File: config.mk
export PLATFORM = ihp-sg13g2
export DESIGN_NAME = i2s_rx
export DESIGN_NICKNAME = d
export VERILOG_FILES = /design/src/rtl/i2s_rx_pkg.sv /design/src/rtl/i2s_rx_sync_edge.sv /design/src/rtl/i2s_rx.sv
export SDC_FILE = /design/constraint.sdc
export NUM_CORES = 1
export LEC_CHECK = 0
export ABC_CLOCK_PERIOD_IN_PS = 1400
export BUFFER_PORTS_ARGS = -buffer_cell sg13g2_buf_4
export CAP_MARGIN = 20
export CORE_UTILIZATION = 40
export CTS_BUF_LIST = sg13g2_buf_8
export DETAILED_ROUTE_END_ITERATION = 10
export MAX_ROUTING_LAYER = Metal4
export PLACE_DENSITY = 0.72
export SYNTH_ARGS = -nofsm -noshare
export SYNTH_HDL_FRONTEND = slang
export SYNTH_SLANG_ARGS = --single-unit
File: constraint.sdc
create_clock -name clk -period 1.4 [get_ports clk]
set_input_delay 0.28 -clock clk [delete_from_list [all_inputs] [get_ports clk]]
set_output_delay 0.28 -clock clk [all_outputs]
set_load 0.03 [all_outputs]
File: src/rtl/i2s_rx_pkg.sv
// Shared audio definitions for the I2S receive front end.
package i2s_rx_pkg;
  localparam int AUDIO_W = 16;
  localparam int FS_HZ   = 48000;

  localparam int NUM_PINS  = 3;
  localparam int PIN_BCLK  = 0;
  localparam int PIN_LRCLK = 1;
  localparam int PIN_DATA  = 2;

  typedef logic signed [AUDIO_W-1:0] sample_t;

  typedef enum logic [1:0] {
    WAIT_SYNC = 2'd0,
    LEFT      = 2'd1,
    RIGHT     = 2'd2
  } rx_state_e;
endpackage

File: src/rtl/i2s_rx_sync_edge.sv
// N-stage synchronizer with registered rise/fall detect; level is the
// delayed copy, so it is time-aligned with the rise/fall flags.
module sync_edge #(
  parameter int STAGES = 2
) (
  input  logic clk,
  input  logic reset_n,
  input  logic din,
  output logic level,
  output logic rise,
  output logic fall
);
  logic [STAGES-1:0] chain;

  always_ff @(posedge clk) begin
    if (!reset_n) begin
      chain <= '0;
      level <= 1'b0;
      rise  <= 1'b0;
      fall  <= 1'b0;
    end else begin
      chain <= {chain[STAGES-2:0], din};
      level <= chain[STAGES-1];
      rise  <= chain[STAGES-1] & ~level;
      fall  <= ~chain[STAGES-1] & level;
    end
  end
endmodule

File: src/rtl/i2s_rx.sv
// Oversampled I2S receiver: deserializes signed left/right words and
// presents each complete stereo frame with a one-cycle valid strobe.
module i2s_rx
  import i2s_rx_pkg::*;
#(
  parameter int DATA_W      = AUDIO_W,
  parameter int SLOT_W      = 32,
  parameter int SYNC_STAGES = 2
) (
  input  logic                     clk,
  input  logic                     reset_n,
  input  logic                     i2sBclk,
  input  logic                     i2sLrclk,
  input  logic                     i2sData,
  output logic signed [DATA_W-1:0] leftOut,
  output logic signed [DATA_W-1:0] rightOut,
  output logic                     sampleValid,
  output logic                     frameError
);
  localparam int CNT_W = $clog2(SLOT_W + 1);
  localparam logic [CNT_W-1:0] CNT_LAST = CNT_W'(DATA_W);
  localparam logic [CNT_W-1:0] CNT_DONE = CNT_W'(DATA_W + 1);
  localparam logic [CNT_W-1:0] CNT_MAX  = CNT_W'(SLOT_W);

  logic [NUM_PINS-1:0] pin, lvl, rise, fall;

  assign pin = {i2sData, i2sLrclk, i2sBclk};

  for (genvar g = 0; g < NUM_PINS; g++) begin : g_sync
    sync_edge #(.STAGES(SYNC_STAGES)) u_sync (
      .clk    (clk),
      .reset_n(reset_n),
      .din    (pin[g]),
      .level  (lvl[g]),
      .rise   (rise[g]),
      .fall   (fall[g])
    );
  end

  logic bclk_rise, lr_chg, lr_fall, sdata;
  assign bclk_rise = rise[PIN_BCLK];
  assign lr_chg    = rise[PIN_LRCLK] | fall[PIN_LRCLK];
  assign lr_fall   = fall[PIN_LRCLK];
  assign sdata     = lvl[PIN_DATA];

  logic unused_sync;
  assign unused_sync = ^{lvl[PIN_BCLK], lvl[PIN_LRCLK], fall[PIN_BCLK],
                         rise[PIN_DATA], fall[PIN_DATA]};

  rx_state_e         state_q, state_d;
  logic [CNT_W-1:0]  cnt_q;
  logic [DATA_W-1:0] left_sr, right_sr;
  logic              slot_done, shift_en, commit, err;
  logic [1:0]        vld_pipe, err_pipe;

  assign slot_done = (cnt_q >= CNT_DONE);
  // Index 0 is the I2S delay bit; a rise coincident with an LRCLK edge
  // belongs to the new slot, so it never shifts.
  assign shift_en  = bclk_rise && !lr_chg && (cnt_q != '0) && (cnt_q <= CNT_LAST);

  always_comb begin
    state_d = state_q;
    commit  = 1'b0;
    err     = 1'b0;
    case (state_q)
      WAIT_SYNC: if (lr_fall) state_d = LEFT;
      LEFT: begin
        if (lr_chg) begin
          if (slot_done) begin
            state_d = RIGHT;
          end else begin
            err     = 1'b1;
            state_d = WAIT_SYNC;
          end
        end
      end
      RIGHT: begin
        if (lr_chg) begin
          if (slot_done) begin
            commit  = 1'b1;
            state_d = LEFT;
          end else begin
            err     = 1'b1;
            state_d = WAIT_SYNC;
          end
        end
      end
      default: state_d = WAIT_SYNC;
    endcase
  end

  always_ff @(posedge clk) begin
    if (!reset_n) begin
      state_q  <= WAIT_SYNC;
      cnt_q    <= '0;
      left_sr  <= '0;
      right_sr <= '0;
      vld_pipe <= '0;
      err_pipe <= '0;
      leftOut  <= '0;
      rightOut <= '0;
    end else begin
      state_q <= state_d;

      if (lr_chg)                            cnt_q <= bclk_rise ? CNT_W'(1) : '0;
      else if (bclk_rise && cnt_q != CNT_MAX) cnt_q <= cnt_q + CNT_W'(1);

      if (shift_en && state_q == LEFT)  left_sr  <= {left_sr[DATA_W-2:0], sdata};
      if (shift_en && state_q == RIGHT) right_sr <= {right_sr[DATA_W-2:0], sdata};

      // Shift registers stay quiet for several clk after a commit (next
      // shift needs a non-delay BCLK rise), so a one-cycle-late load is safe.
      vld_pipe <= {vld_pipe[0], commit};
      err_pipe <= {err_pipe[0], err};
      if (vld_pipe[0]) begin
        leftOut  <= left_sr;
        rightOut <= right_sr;
      end
    end
  end

  assign sampleValid = vld_pipe[1];
  assign frameError  = err_pipe[1];
endmodule

=== Yosys cells after proc, flatten, opt, wreduce, memory -nomap -nowiden ===
Index checks and enable logic that the tools add are counted.

* Output and inout port bits: 34
* Input bits: 5
* Flip-flop bits (word level): 88
* Logic and storage cells: 60

* Muxes and demuxes: 11
* Eq/ne operators: 6
* Reductions and logical operators: 14
* $lt $le $gt $ge: 2
* Bitwise logic cells: 7
* Add/sub/neg operators: 1

{| class="wikitable"
|+ Operators with widths
! operator !! count
|-
| 6-bit 2-to-1 mux || 2
|-
| 3-bit AND reduction || 3
|-
| 2-bit 2-to-1 mux || 4
|-
| 6-bit by 1-bit adder with 6-bit output (second input constant) || 1
|-
| 6-bit by 5-bit greater-or-equal comparator with 1-bit output (second input constant) || 1
|-
| 6-bit by 5-bit <= comparator with 1-bit output (second input constant) || 1
|-
| 1-bit logical AND || 6
|-
| 6-bit != test (second input constant) || 1
|-
| 2-bit case mux with 3 select lines || 1
|-
| 6-bit nonzero test || 1
|-
| 1-bit 2-to-1 mux || 4
|-
| 2-bit != test (second input constant) || 2
|-
| 1-bit bitwise AND || 3
|-
| 1-bit inverter || 3
|-
| 2-bit by 1-bit equality test with 1-bit output (second input constant) || 1
|-
| 2-bit equality test (second input constant) || 1
|-
| 2-bit zero test || 1
|-
| 2-bit by 1-bit != test with 1-bit output (second input constant) || 1
|-
| 2-bit nonzero test || 1
|-
| 2-bit OR reduction || 1
|-
| 1-bit zero test || 1
|-
| 1-bit OR || 1
|}

=== Logic depth before layout (Yosys ltp) ===
Gate-level depths: netlist of the first run.

* Depth in word-level cells: 6
* Depth in mapped cells: 6

=== By module ===
From an unflattened synthesis of the first run, not the netlist that was laid out.

* Cells, all modules: 338
* Area, all modules: 6996.3 µm²

{| class="wikitable"
|+ Modules (own cells, without submodules)
! module !! times used !! cells each !! area each (µm²)
|-
| i2s_rx || 1 || 302 || 6071.0
|-
| sync_edge || 3 || 12 || 308.4
|}

=== Least setup slack after synthesis of the first run ===
OpenSTA, ideal clock, no wires.

* Kind: register to register
* Start: reg cnt_q[0]
* End: reg left_sr[10]
* Cell stages (with the launch flop): 6
* Required time: 1.278 ns
* Path slack: 0.027 ns
* Period minus slack after synthesis: 1.373 ns
* Arrival time: 1.252 ns
* Path through: dfrbpq_1 or4_1 xnor2_1 nor4_2 buf_8 mux2_1

* Word-level cells in the longest chain between the ends: 4

{| class="wikitable"
|+ Ends and longest elaborated chain
! item !! line !! text
|-
| start, declared || i2s_rx.sv:51 || <nowiki>logic [CNT_W-1:0] cnt_q;</nowiki>
|-
| start signal, assigned || i2s_rx.sv:105 || <nowiki>if (lr_chg) cnt_q <= bclk_rise ? CNT_W'(1) : '0;</nowiki>
|-
| start signal, assigned || i2s_rx.sv:106 || <nowiki>else if (bclk_rise && cnt_q != CNT_MAX) cnt_q <= cnt_q + CNT_W'(1);</nowiki>
|-
| branches (longest 2 deep; another with 6-bit by 5-bit <= comparator with 1-bit output) || - ||
|-
| 1-bit logical AND (*) || i2s_rx.sv:59 || <nowiki>assign shift_en = bclk_rise && !lr_chg && (cnt_q != '0) && (cnt_q <= CNT_LAST);</nowiki>
|-
| 1-bit logical AND (*) || i2s_rx.sv:108 || <nowiki>if (shift_en && state_q == LEFT) left_sr <= {left_sr[DATA_W-2:0], sdata};</nowiki>
|-
| end signal, assigned || i2s_rx.sv:108 ||
|-
| end, declared || i2s_rx.sv:52 || <nowiki>logic [DATA_W-1:0] left_sr, right_sr;</nowiki>
|}

Mark *: on every way between the ends.
A chain may end at the register's enable or synchronous reset.

=== Worst setup path after layout of the first run ===
* Start: reg cnt_q[1]
* End: reg left_sr[2]

Same word-level chain as after synthesis.

==> results.yml, run 1 <==
clocking:
  worst_skew_pair.late_latency_ns: 0.23
  hold_buffers: 0
  worst_setup_hold_path_clk_slew_ns: 0.03
  clock_tree.buffer_depth: 2
  cts_buffers: 17
  postCtsResizedCells: 0
  cts_root_buffer: "sg13g2_buf_8"
  cts_setup_buffers: 0
  cts_max_level: 4
  cts.sink_count: 88
  cts_tree: "built"
setup_path:
  reg2reg_slack_ns: 0.10
  startpoint_type: "register"
  endpoint_kind: "register"
  crit-reg2reg-launch: "cnt_q[1]"
  cp_cell_sequence: "or4_1 -> xnor2_1 -> nor4_2 -> buf_1 -> mux2_2"
  critical_path_arrival_ns: 1.41
  critPathSlowestCell: "sg13g2_or4_1"
  critical-path-max-stage-delay_ns: 0.24
  critical_path_peak_fanout: 5
  crit_required_ns: 1.51
  setup.worst_path.class: "register to register"
  regToRegEndpoint: "left_sr[2]"
  worst-r2r-cell-count: 5
min_path:
  hold_class: "input pin to register"
  min_from: "i2sBclk"
  holdPathStages: 2
  hold_end: "g_sync[0].u_sync.chain[0]"
floorplanning:
  die_w_um: 165
  floorplan.rows: 34
  core_mm2: 0.0167
  boundaryPins: 39
  initial_core_util_pct: 40.7
  design.die.area_mm2: 0.0273
  number_of_tap_instances: 0
  fp.dieH_um: 165
timing:
  final_critical_path_setup_slack_ns: 0.103
  timing_max_transition_violations_final: 0
  timing.final.crit_period_ns: 1.30
  tightest_slew_ns: 0.187
  fin_tns_setup_ns: 0
  max-slew-margin-rel_pct: 92.5
  report.final.hold_viol_count: 0
  rsz0062_at_grt: "no"
  max_fanout_violation_count: 1
  fin_skew_ns: 0.00394
  finalCritPeriodShare_pct: 92.7
  finalSetupViolations: 0
  clock.fmax_ghz: 0.771
finish:
  diodes: 0
  areaGrowthSynthToFinish_pct: 25.0
  layout.filler_cells: 924
  layout.cells.non_filler: 488
  stdcell_area_mm2: 0.00848
  final_net_count: 487
  post_route_cells_drive_above_1_share_pct: 13.9
route:
  wl_per_cell_um: 18.8
  postRouteAntennaNets: 0
  drtPass1Iterations: 4
  via_count: 2404
  drt_first_iter_violations: 119
  routed_via_density: 4.93
  route.detailed.drc: 0
  postRouteWirelength_mm: 9.16
pwr:
  power.share.combinational_pct: 1.5
  switch_share_pct: 13.7
  cellInternalPower_mw: 4.34
  p_switching_mw: 0.688
  cellLeakagePower_nw: 559
  power_frac_clock_pct: 30.4
  peakVddDrop_mv: 6.25
  power.share.sequential_pct: 68.0
  power_per_cell_area_mw_per_mm2: 593
  total_power_mw: 5.03
placed_design:
  gp_routability_congestion: 0.572
  io_buf_count: 38
  dpl_cell_area_mm2: 0.00803
  placed_cells_incl_taps: 463
  dp.final_hpwl_mm: 7.00
  post_place_worst_slack_ns: 0.105
yosys:
  post-synth-top-area-cell: "sg13g2_dfrbpq_1"
  seq_area_frac_synth_pct: 63.6
  yosys_register_bits: 88
  synth_most_common_cell: "sg13g2_dfrbpq_1"
  ys.flop_type: "sg13g2_dfrbpq_1"
  yosysWarningCount: 1
  syn_avg_cell_area_um2: 20.7
  syn_area_mm2: 0.00678
  yosysTopAreaCellShare_pct: 63.6
  syn-instance-count: 328
  yosys-top-cells-area: "sg13g2_dfrbpq_1 (64%), sg13g2_mux2_1 (7.2%), sg13g2_and2_1 (5.9%)"
  leading_cell_types_by_count_after_synthesis: "sg13g2_dfrbpq_1 (88), sg13g2_and2_1 (44), sg13g2_a21oi_1 (37), sg13g2_nand2b_1 (37), sg13g2_nand2_1 (36)"
  ys_types: 29
outcome:
  run_status: "finished, violations left"
  violations: "max-fanout violations"
global_routing:
  grt_start_max_net_pins: 17
  grt.total_usage_pct: 7.05
  first_global_vias: 2607
  grt_antenna_before_repair: 0
  wire_length_of_the_first_global_routing_pass_mm: 15.6
  grt_overflow: 0
run:
  cap_viol_max_count: 0
## metrics by stage
| stage | hold slack, ns | utilization (%) |
|---|---|---|
| 6_report | 0.205 | 50.9 |
| 5_1_grt | 0.183 | 50.9 |
| 2_1_floorplan | 0.214 | - |
| 4_1_cts | 0.190 | 50.9 |
| 3_3_place_gp | 0.219 | 48.2 |
| 3_5_place_dp | 0.226 | 48.2 |
## worst max path at each step
| stage | slack [ns] | from | to | cells past startpoint |
|---|---|---|---|---|
| floorplan | 0.03 | cnt_q[0] | left_sr[10] | 5 |
| global route | 0.02 | cnt_q[1] | left_sr[2] | 5 |
| global placement | 0.14 | cnt_q[1] | left_sr[1] | 5 |
| CTS | 0.09 | cnt_q[1] | left_sr[3] | 5 |
| finish | 0.10 | cnt_q[1] | left_sr[2] | 5 |
| detailed placement | 0.10 | cnt_q[1] | left_sr[2] | 5 |
## cell type report
class                   instances  area [um^2]  share of cell area (%)
clock inverters                 8         43.5                   0.514
multi-input cells             219         2300                    27.2
repair buffers                 66          767                    9.05
tie cells                      88          639                    7.53
inverters                       2         10.9                   0.128
flip-flops and latches         88         4310                    50.9
clock buffers                  17          401                    4.73
## placed cells by master, fill, tap and decap left out, drive strengths merged
| cell type | count |
|---|---|
| or3 | 1 |
| and2 | 44 |
| nand2b | 37 |
| buf | 83 |
| xnor2 | 2 |
| nand3b | 1 |
| nand2 | 36 |
| nand3 | 2 |
| nor2b | 2 |
| or2 | 2 |
| and4 | 2 |
| xor2 | 4 |
| mux2 | 33 |
| nor3 | 2 |
| or4 | 1 |
| tiehi | 88 |
| a21oi | 37 |
| nor2 | 7 |
| nor4 | 3 |
| o21ai | 2 |
| inv | 10 |
| dfrbpq | 88 |
| and3 | 1 |
## state kept, by name, summed over array words and instances (netlist names)
register	count
g_sync.u_sync.fall	1
g_sync.u_sync.rise	2
leftOut	16
left_sr	16
rightOut	16
err_pipe	2
vld_pipe	2
state_q	2
g_sync.u_sync.level	3
right_sr	16
g_sync.u_sync.chain	6
cnt_q	6
## worst max-delay path: cells and delay by family, from the launching register on
kind	cells	cell delay (ns)
xor gates and xnor gates	1	0.14
buffers and inverters	1	0.19
DFF	1	0.22
muxes	1	0.21
and+or+nand+nor	2	0.43
## power groups by stage
stage	clock, mW	combinational (mW)	sequential (mW)
after global placement	0	0.0735	3.45
after floorplan	0	0.0527	3.45
after CTS	1.58	0.0750	3.42
final	1.53	0.0778	3.42
after global routing	1.68	0.0910	3.42
after detailed placement	0	0.0749	3.45
## cell families (layout without fill, tap and decap cells)
kind of cell,count (synthesis),in the layout,synth area share (%)
DFF,88,88,63.6
AOI/OAI and AO/OA,39,39,5.22
and+or+nand+nor,141,141,18.5
buffers and inverters,20,93,2.35
other,1,88,0.107
xor gates and xnor gates,6,6,1.28
muxes,33,33,8.99
## routing by layer
metal | wire (um) | vias to the layer above | track usage [%]
Metal2 | 5230 | 1011 | 13.4
Metal3 | 3880 | 10 | 7.59
Metal4 | 48 | 0 | 0
Metal5 | 0 | - | -
Metal1 | - | 1383 | -
(Power assumes the default switching activity.)
==> run 2, diff against run 1 <==
GPL_TIMING_DRIVEN = 0   (was default)
==> run 2 against run 1 <==
The run still ends with max-fanout violations unresolved; core utilization increased by 0.51 points; combinational power up 0.5%; sequential share of layout area fell by 0.46 points; worst setup slack got worse by 0.024 ns; critical path type unchanged; critical endpoint is now left_sr[5]; largest power group unchanged.
==> results.yml, run 2 (synthesis gave the netlist of run 1 again) <==
setup_path:
  worst-r2r-cell-count: 6
  setup.worst_path.class: "register to register"
  critical-path-max-stage-delay_ns: 0.23
  regToRegEndpoint: "left_sr[5]"
  reg2reg_slack_ns: 0.08
  cp_cell_sequence: "or4_1 -> xnor2_1 -> nor4_2 -> buf_8 -> buf_4 -> mux2_1"
  startpoint_type: "register"
  critical_path_arrival_ns: 1.43
  crit_required_ns: 1.50
  crit-reg2reg-launch: "cnt_q[0]"
  endpoint_kind: "register"
  critical_path_peak_fanout: 8
  critPathSlowestCell: "sg13g2_or4_1"
global_routing:
  first_global_vias: 2710
  grt_antenna_before_repair: 0
  wire_length_of_the_first_global_routing_pass_mm: 16.7
  grt_start_max_net_pins: 17
  grt.total_usage_pct: 7.61
  grt_overflow: 0
finish:
  areaGrowthSynthToFinish_pct: 26.2
  diodes: 0
  final_net_count: 497
  layout_commonest_cell: "sg13g2_tiehi"
  post_route_cells_drive_above_1_share_pct: 14.1
  layout_common_cells: "sg13g2_tiehi (88), sg13g2_dfrbpq_1 (86), sg13g2_and2_1 (44)"
timing:
  finalCritPeriodShare_pct: 94.4
  max_fanout_violation_count: 1
  fin_tns_setup_ns: 0
  timing.final.crit_period_ns: 1.32
  max-slew-margin-rel_pct: 92.2
  fin_skew_ns: 0.00638
  report.final.hold_viol_count: 0
  timing_max_transition_violations_final: 0
  finalSetupViolations: 0
  clock.fmax_ghz: 0.757
  tightest_slew_ns: 0.196
route:
  wl_per_cell_um: 20.4
  detail_route.wirelength.metal2_mm: 5.87
  route.detailed.drc: 0
  drt_first_iter_violations: 82
  metal3WireLength_mm: 4.25
  postRouteWirelength_mm: 10.1
  routed_via_density: 4.90
  via_count: 2442
  postRouteAntennaNets: 0
  dr_wl_metal4_um: 21
  drtPass1Iterations: 4
pwr:
  power_per_cell_area_mw_per_mm2: 588
  peakVddDrop_mv: 3.61
  total_power_mw: 5.03
  cellLeakagePower_nw: 549
floorplanning:
  design.die.area_mm2: 0.0273
  die_w_um: 165
  number_of_tap_instances: 0
  core_mm2: 0.0167
  floorplan.rows: 34
  initial_core_util_pct: 40.7
  boundaryPins: 39
  fp.dieH_um: 165
outcome:
  violations: "max-fanout violations"
  run_status: "finished, violations left"
clocking:
  hold_buffers: 0
  clock_tree.buffer_depth: 2
  cts_tree: "built"
  cts_max_level: 4
  worst_setup_hold_path_clk_slew_ns: 0.03
  cts_buffers: 17
  cts_root_buffer: "sg13g2_buf_8"
  cts.sink_count: 88
  worst_skew_pair.late_latency_ns: 0.23
placed_design:
  gp_routability_congestion: 0.570
  io_buf_count: 37
  dp.final_hpwl_mm: 7.76
min_path:
  hold_class: "input pin to register"
  min_from: "i2sData"
  hold_end: "g_sync[2].u_sync.chain[0]"
  holdPathStages: 2
run:
  cap_viol_max_count: 0
==> run 2: changes by cell type in the layout (fill, tap and decap cells not counted), sizes merged <==
| cell | previous run | this run |
|---|---|---|
| buf | 83 | 93 |
==> run 2: what timing repair did <==
item	in CTS	in global routing
setup buffers	2	1
pin swaps	2	2
setup endpoints to repair	26	22
endpoints found under the hold margin	0	0
gates resized for setup	2	4
==> run 2: worst max-delay path, delay by kind of cell, from the launching register on <==
family / cells / cell delay (ns)
mux: 1 / 0.17
xor+xnor: 1 / 0.14
flops: 1 / 0.21
simple gates: 2 / 0.44
buf+inv: 2 / 0.24
==> run 2: cell type report <==
class / count / area [um^2]
inverter: 2 / 10.9
fill: 940 / 8090
tie: 88 / 639
sequential: 88 / 4310
clock buffer: 17 / 401
timing repair buffer: 58 / 700
clock inverter: 8 / 43.5
buffer: 18 / 149
multi-input combinational: 219 / 2300
==> run 2: stage by stage <==
step / hold WS [ns] / cells / cell area [um^2] / worst slack, ns / util, %
after global routing: 0.186 / 498 / 8560 / -0.00259 / 51.4
final: 0.207 / 498 / 8560 / 0.0788 / 51.4
after global placement: 0.218 / 452 / 7950 / -0.135 / 47.7
after CTS: 0.192 / 497 / 8540 / 0.0219 / 51.3
after detailed placement: 0.223 / 470 / 8080 / -0.404 / 48.5
after floorplan: 0.214 / 415 / 7410 / 0.0268 / -
==> run 2: metal layers <==
layer   track usage (%)  part of all wire, %  vias up
Metal3             8.17                   42        3
Metal4                0                 0.21        0
Metal2             14.5                   58     1034
Metal1                -                    -     1405
Metal5                -                    0        -
==> run 2: worst max-delay path by stage <==
stage              from          end  slack [ns]  cells after the start
3_5_place_dp   cnt_q[0]   left_sr[6]       -0.40                      6
3_3_place_gp   cnt_q[0]   left_sr[5]       -0.14                      5
6_report       cnt_q[0]   left_sr[5]        0.08                      6
4_1_cts        cnt_q[0]   left_sr[6]        0.02                      6
2_1_floorplan  cnt_q[0]  left_sr[10]        0.03                      5
5_1_grt        cnt_q[0]   left_sr[6]      -0.003                      6
==> run 2: power breakdown <==
group          total, mW  switching, mW  internal, mW
combinational     0.0782         0.0590        0.0192
sequential          3.42        0.00382          3.42
clock               1.53          0.633         0.901
total               5.03          0.696          4.34
==> run 3, diff against run 2 <==
ABC_AREA = 1   (was default)
==> run 3 against run 2 <==
The flow still finishes with violations (max-fanout violations); via count rose by 24%; non-clock buffer count rose by 17; count of clock-buffer cells in the layout did not move; worst setup slack improved by 0.055 ns; critical endpoint is now left_sr[2]; largest power group unchanged.
==> results.yml, run 3 <==
yosys:
  syn-instance-count: 430
  yosys_register_bits: 88
  leading_cell_types_by_count_after_synthesis: "sg13g2_nand2_1 (90), sg13g2_dfrbpq_1 (88), sg13g2_inv_1 (61), sg13g2_nand3_1 (38), sg13g2_o21ai_1 (38)"
  yosysTopAreaCellShare_pct: 61.7
  yosys-top-cells-area: "sg13g2_dfrbpq_1 (62%), sg13g2_nand2_1 (9.3%), sg13g2_nand3_1 (4.9%)"
  syn_avg_cell_area_um2: 16.3
  ys.flop_type: "sg13g2_dfrbpq_1"
  syn_area_mm2: 0.00699
  seq_area_frac_synth_pct: 61.7
  yosysWarningCount: 1
  synth_most_common_cell: "sg13g2_nand2_1"
  post-synth-top-area-cell: "sg13g2_dfrbpq_1"
  ys_types: 17
route:
  postRouteWirelength_mm: 11.8
  wl_per_cell_um: 19.2
  drt_first_iter_violations: 101
  routed_via_density: 4.94
  via_count: 3030
  route.detailed.drc: 0
  postRouteAntennaNets: 0
  drtPass1Iterations: 4
finish:
  layout_commonest_cell: "sg13g2_nand2_1"
  layout.cells.non_filler: 613
  areaGrowthSynthToFinish_pct: 27.1
  final_net_count: 612
  layout_common_cells: "sg13g2_nand2_1 (90), sg13g2_dfrbpq_1 (88), sg13g2_tiehi (88)"
  post_route_cells_drive_above_1_share_pct: 11.3
  diodes: 0
pwr:
  switch_share_pct: 14.0
  peakVddDrop_mv: 9.52
  power.share.sequential_pct: 67.7
  cellInternalPower_mw: 4.34
  power_per_cell_area_mw_per_mm2: 568
  p_switching_mw: 0.707
  cellLeakagePower_nw: 546
  power.share.combinational_pct: 1.9
  power_frac_clock_pct: 30.4
global_routing:
  use_metal4_pct: 0
  global_route.usage.metal2_pct: 15.8
  gr-usage-metal3_pct: 9.19
  first_global_vias: 3100
  grt.total_usage_pct: 8.43
  grt_overflow: 0
  grt-busiest-layer: "Metal2"
  grt_start_max_net_pins: 17
  grt_antenna_before_repair: 0
  wire_length_of_the_first_global_routing_pass_mm: 19.4
floorplanning:
  number_of_tap_instances: 0
  design.die.area_mm2: 0.0280
  initial_core_util_pct: 41.4
  fp.dieH_um: 167
  die_w_um: 167
  boundaryPins: 39
  core_mm2: 0.0169
  floorplan.rows: 34
timing:
  timing.final.crit_period_ns: 1.27
  clock.fmax_ghz: 0.790
  max-slew-margin-rel_pct: 90.5
  timing_max_transition_violations_final: 0
  finalSetupViolations: 0
  tightest_slew_ns: 0.237
  final.hold.worst_slack_ns: 0.198
  report.final.hold_viol_count: 0
  finalCritPeriodShare_pct: 90.5
  max_fanout_violation_count: 1
  fin_skew_ns: 0.00348
outcome:
  violations: "max-fanout violations"
  run_status: "finished, violations left"
setup_path:
  critical_path.most_common_cell: "sg13g2_nand2_1"
  crit_required_ns: 1.51
  critical_path_arrival_ns: 1.38
  cp_cell_sequence: "nor2_2 -> nand2_1 -> nand2_1 -> nand2_2 -> nor2_2 -> buf_8 -> buf_1 -> buf_2 -> nand3_1 -> nand2_1 -> nor2b_1"
  critPathSlowestCell: "sg13g2_dfrbpq_1"
  critical_path.n_buffers_inverters: 3
  startpoint_type: "register"
  endpoint_kind: "register"
  critical_path_peak_fanout: 8
  setup.worst_path.class: "register to register"
  critical-path-max-stage-delay_ns: 0.21
  path_delay_family: "simple AND/OR/NAND/NOR gates"
clocking:
  cts_buffers: 17
  worst_setup_hold_path_clk_slew_ns: 0.03
  hold_buffers: 0
  clock_tree.buffer_depth: 2
  worst_skew_pair.late_latency_ns: 0.23
  cts.sink_count: 88
  cts_tree: "built"
  cts_max_level: 4
  cts_root_buffer: "sg13g2_buf_8"
placed_design:
  gp_routability_congestion: 0.602
  dp.final_hpwl_mm: 9.20
  placed_cells_incl_taps: 579
  io_buf_count: 38
run:
  cap_viol_max_count: 0
min_path:
  hold_class: "input pin to register"
run 3: power groups by stage:
stage / Sequential (mW) / Clock [mW] / Combinational [mW]
finish: 3.42 / 1.53 / 0.0972
floorplan: 3.45 / 0 / 0.0653
detailed placement: 3.45 / 0 / 0.0929
CTS: 3.42 / 1.57 / 0.0930
global route: 3.42 / 1.67 / 0.114
global placement: 3.45 / 0 / 0.0841
run 3: cell families (layout without fill, tap and decap cells):
family                 Yosys count  in the layout  share of synthesized area (%)
and+or+nand+nor                184            184                           21.6
DFF                             88             88                           61.7
buffers and inverters           83            179                           7.08
AOI/OAI and AO/OA               74             74                           9.60
other                            1             88                          0.104
run 3: path summary, 6_finish.rpt:
kind / slack, ns / end / cells after the start / from
worst max register to register: 0.13 / left_sr[2] / 11 / cnt_q[0]
worst max-delay path: 0.13 / left_sr[2] / 11 / cnt_q[0]
worst min-delay path: 0.20 / g_sync[0].u_sync.chain[0] / 3 / i2sBclk
worst min register to register: 0.23 / g_sync[0].u_sync.rise / 1 / g_sync[0].u_sync.level
run 3: cell type report:
cell class / count / area [um^2]
plain buffers: 22 / 163
multi-input cells: 258 / 2180
clock buffers: 17 / 401
clock inverters: 8 / 43.5
tie cells: 88 / 639
repair buffers: 71 / 816
flip-flops and latches: 88 / 4310
fillers: 969 / 8020
inverters: 61 / 332
run 3: worst min-delay path, delay by kind of cell:
kind | cells | cell delay [ns]
buffers and inverters | 2 | 0.08
and+or+nand+nor | 1 | 0.03
run 3: repair_timing:
| item | 4_1_cts | 5_1_grt |
|---|---|---|
| hold endpoints to repair | 0 | 0 |
| setup buffers | 0 | 9 |
| endpoints found under the setup margin | 0 | 28 |
| gates resized for setup | 0 | 5 |
run 3: per-layer routing:
layer   wire length (um)  vias to the layer above
Metal1                 -                     1704
Metal2              6580                     1269
Metal3              4830                       57
Metal4               365                        0
Metal5                 0                        -
run 3: through the flow:
stage / utilization (%) / total power, mW / cell area [um^2] / setup TNS (ns) / setup slack (ns)
floorplan: - / 3.52 / 7620 / 0 / 0.387
global placement: 48.4 / 3.54 / 8180 / 0 / 0.174
detailed placement: 49.4 / 3.54 / 8350 / 0 / 0.0249
CTS: 52.0 / 5.08 / 8790 / 0 / 0.0129
global route: 52.6 / 5.20 / 8890 / -0.00825 / -0.00473
finish: 52.6 / 5.05 / 8890 / 0 / 0.134
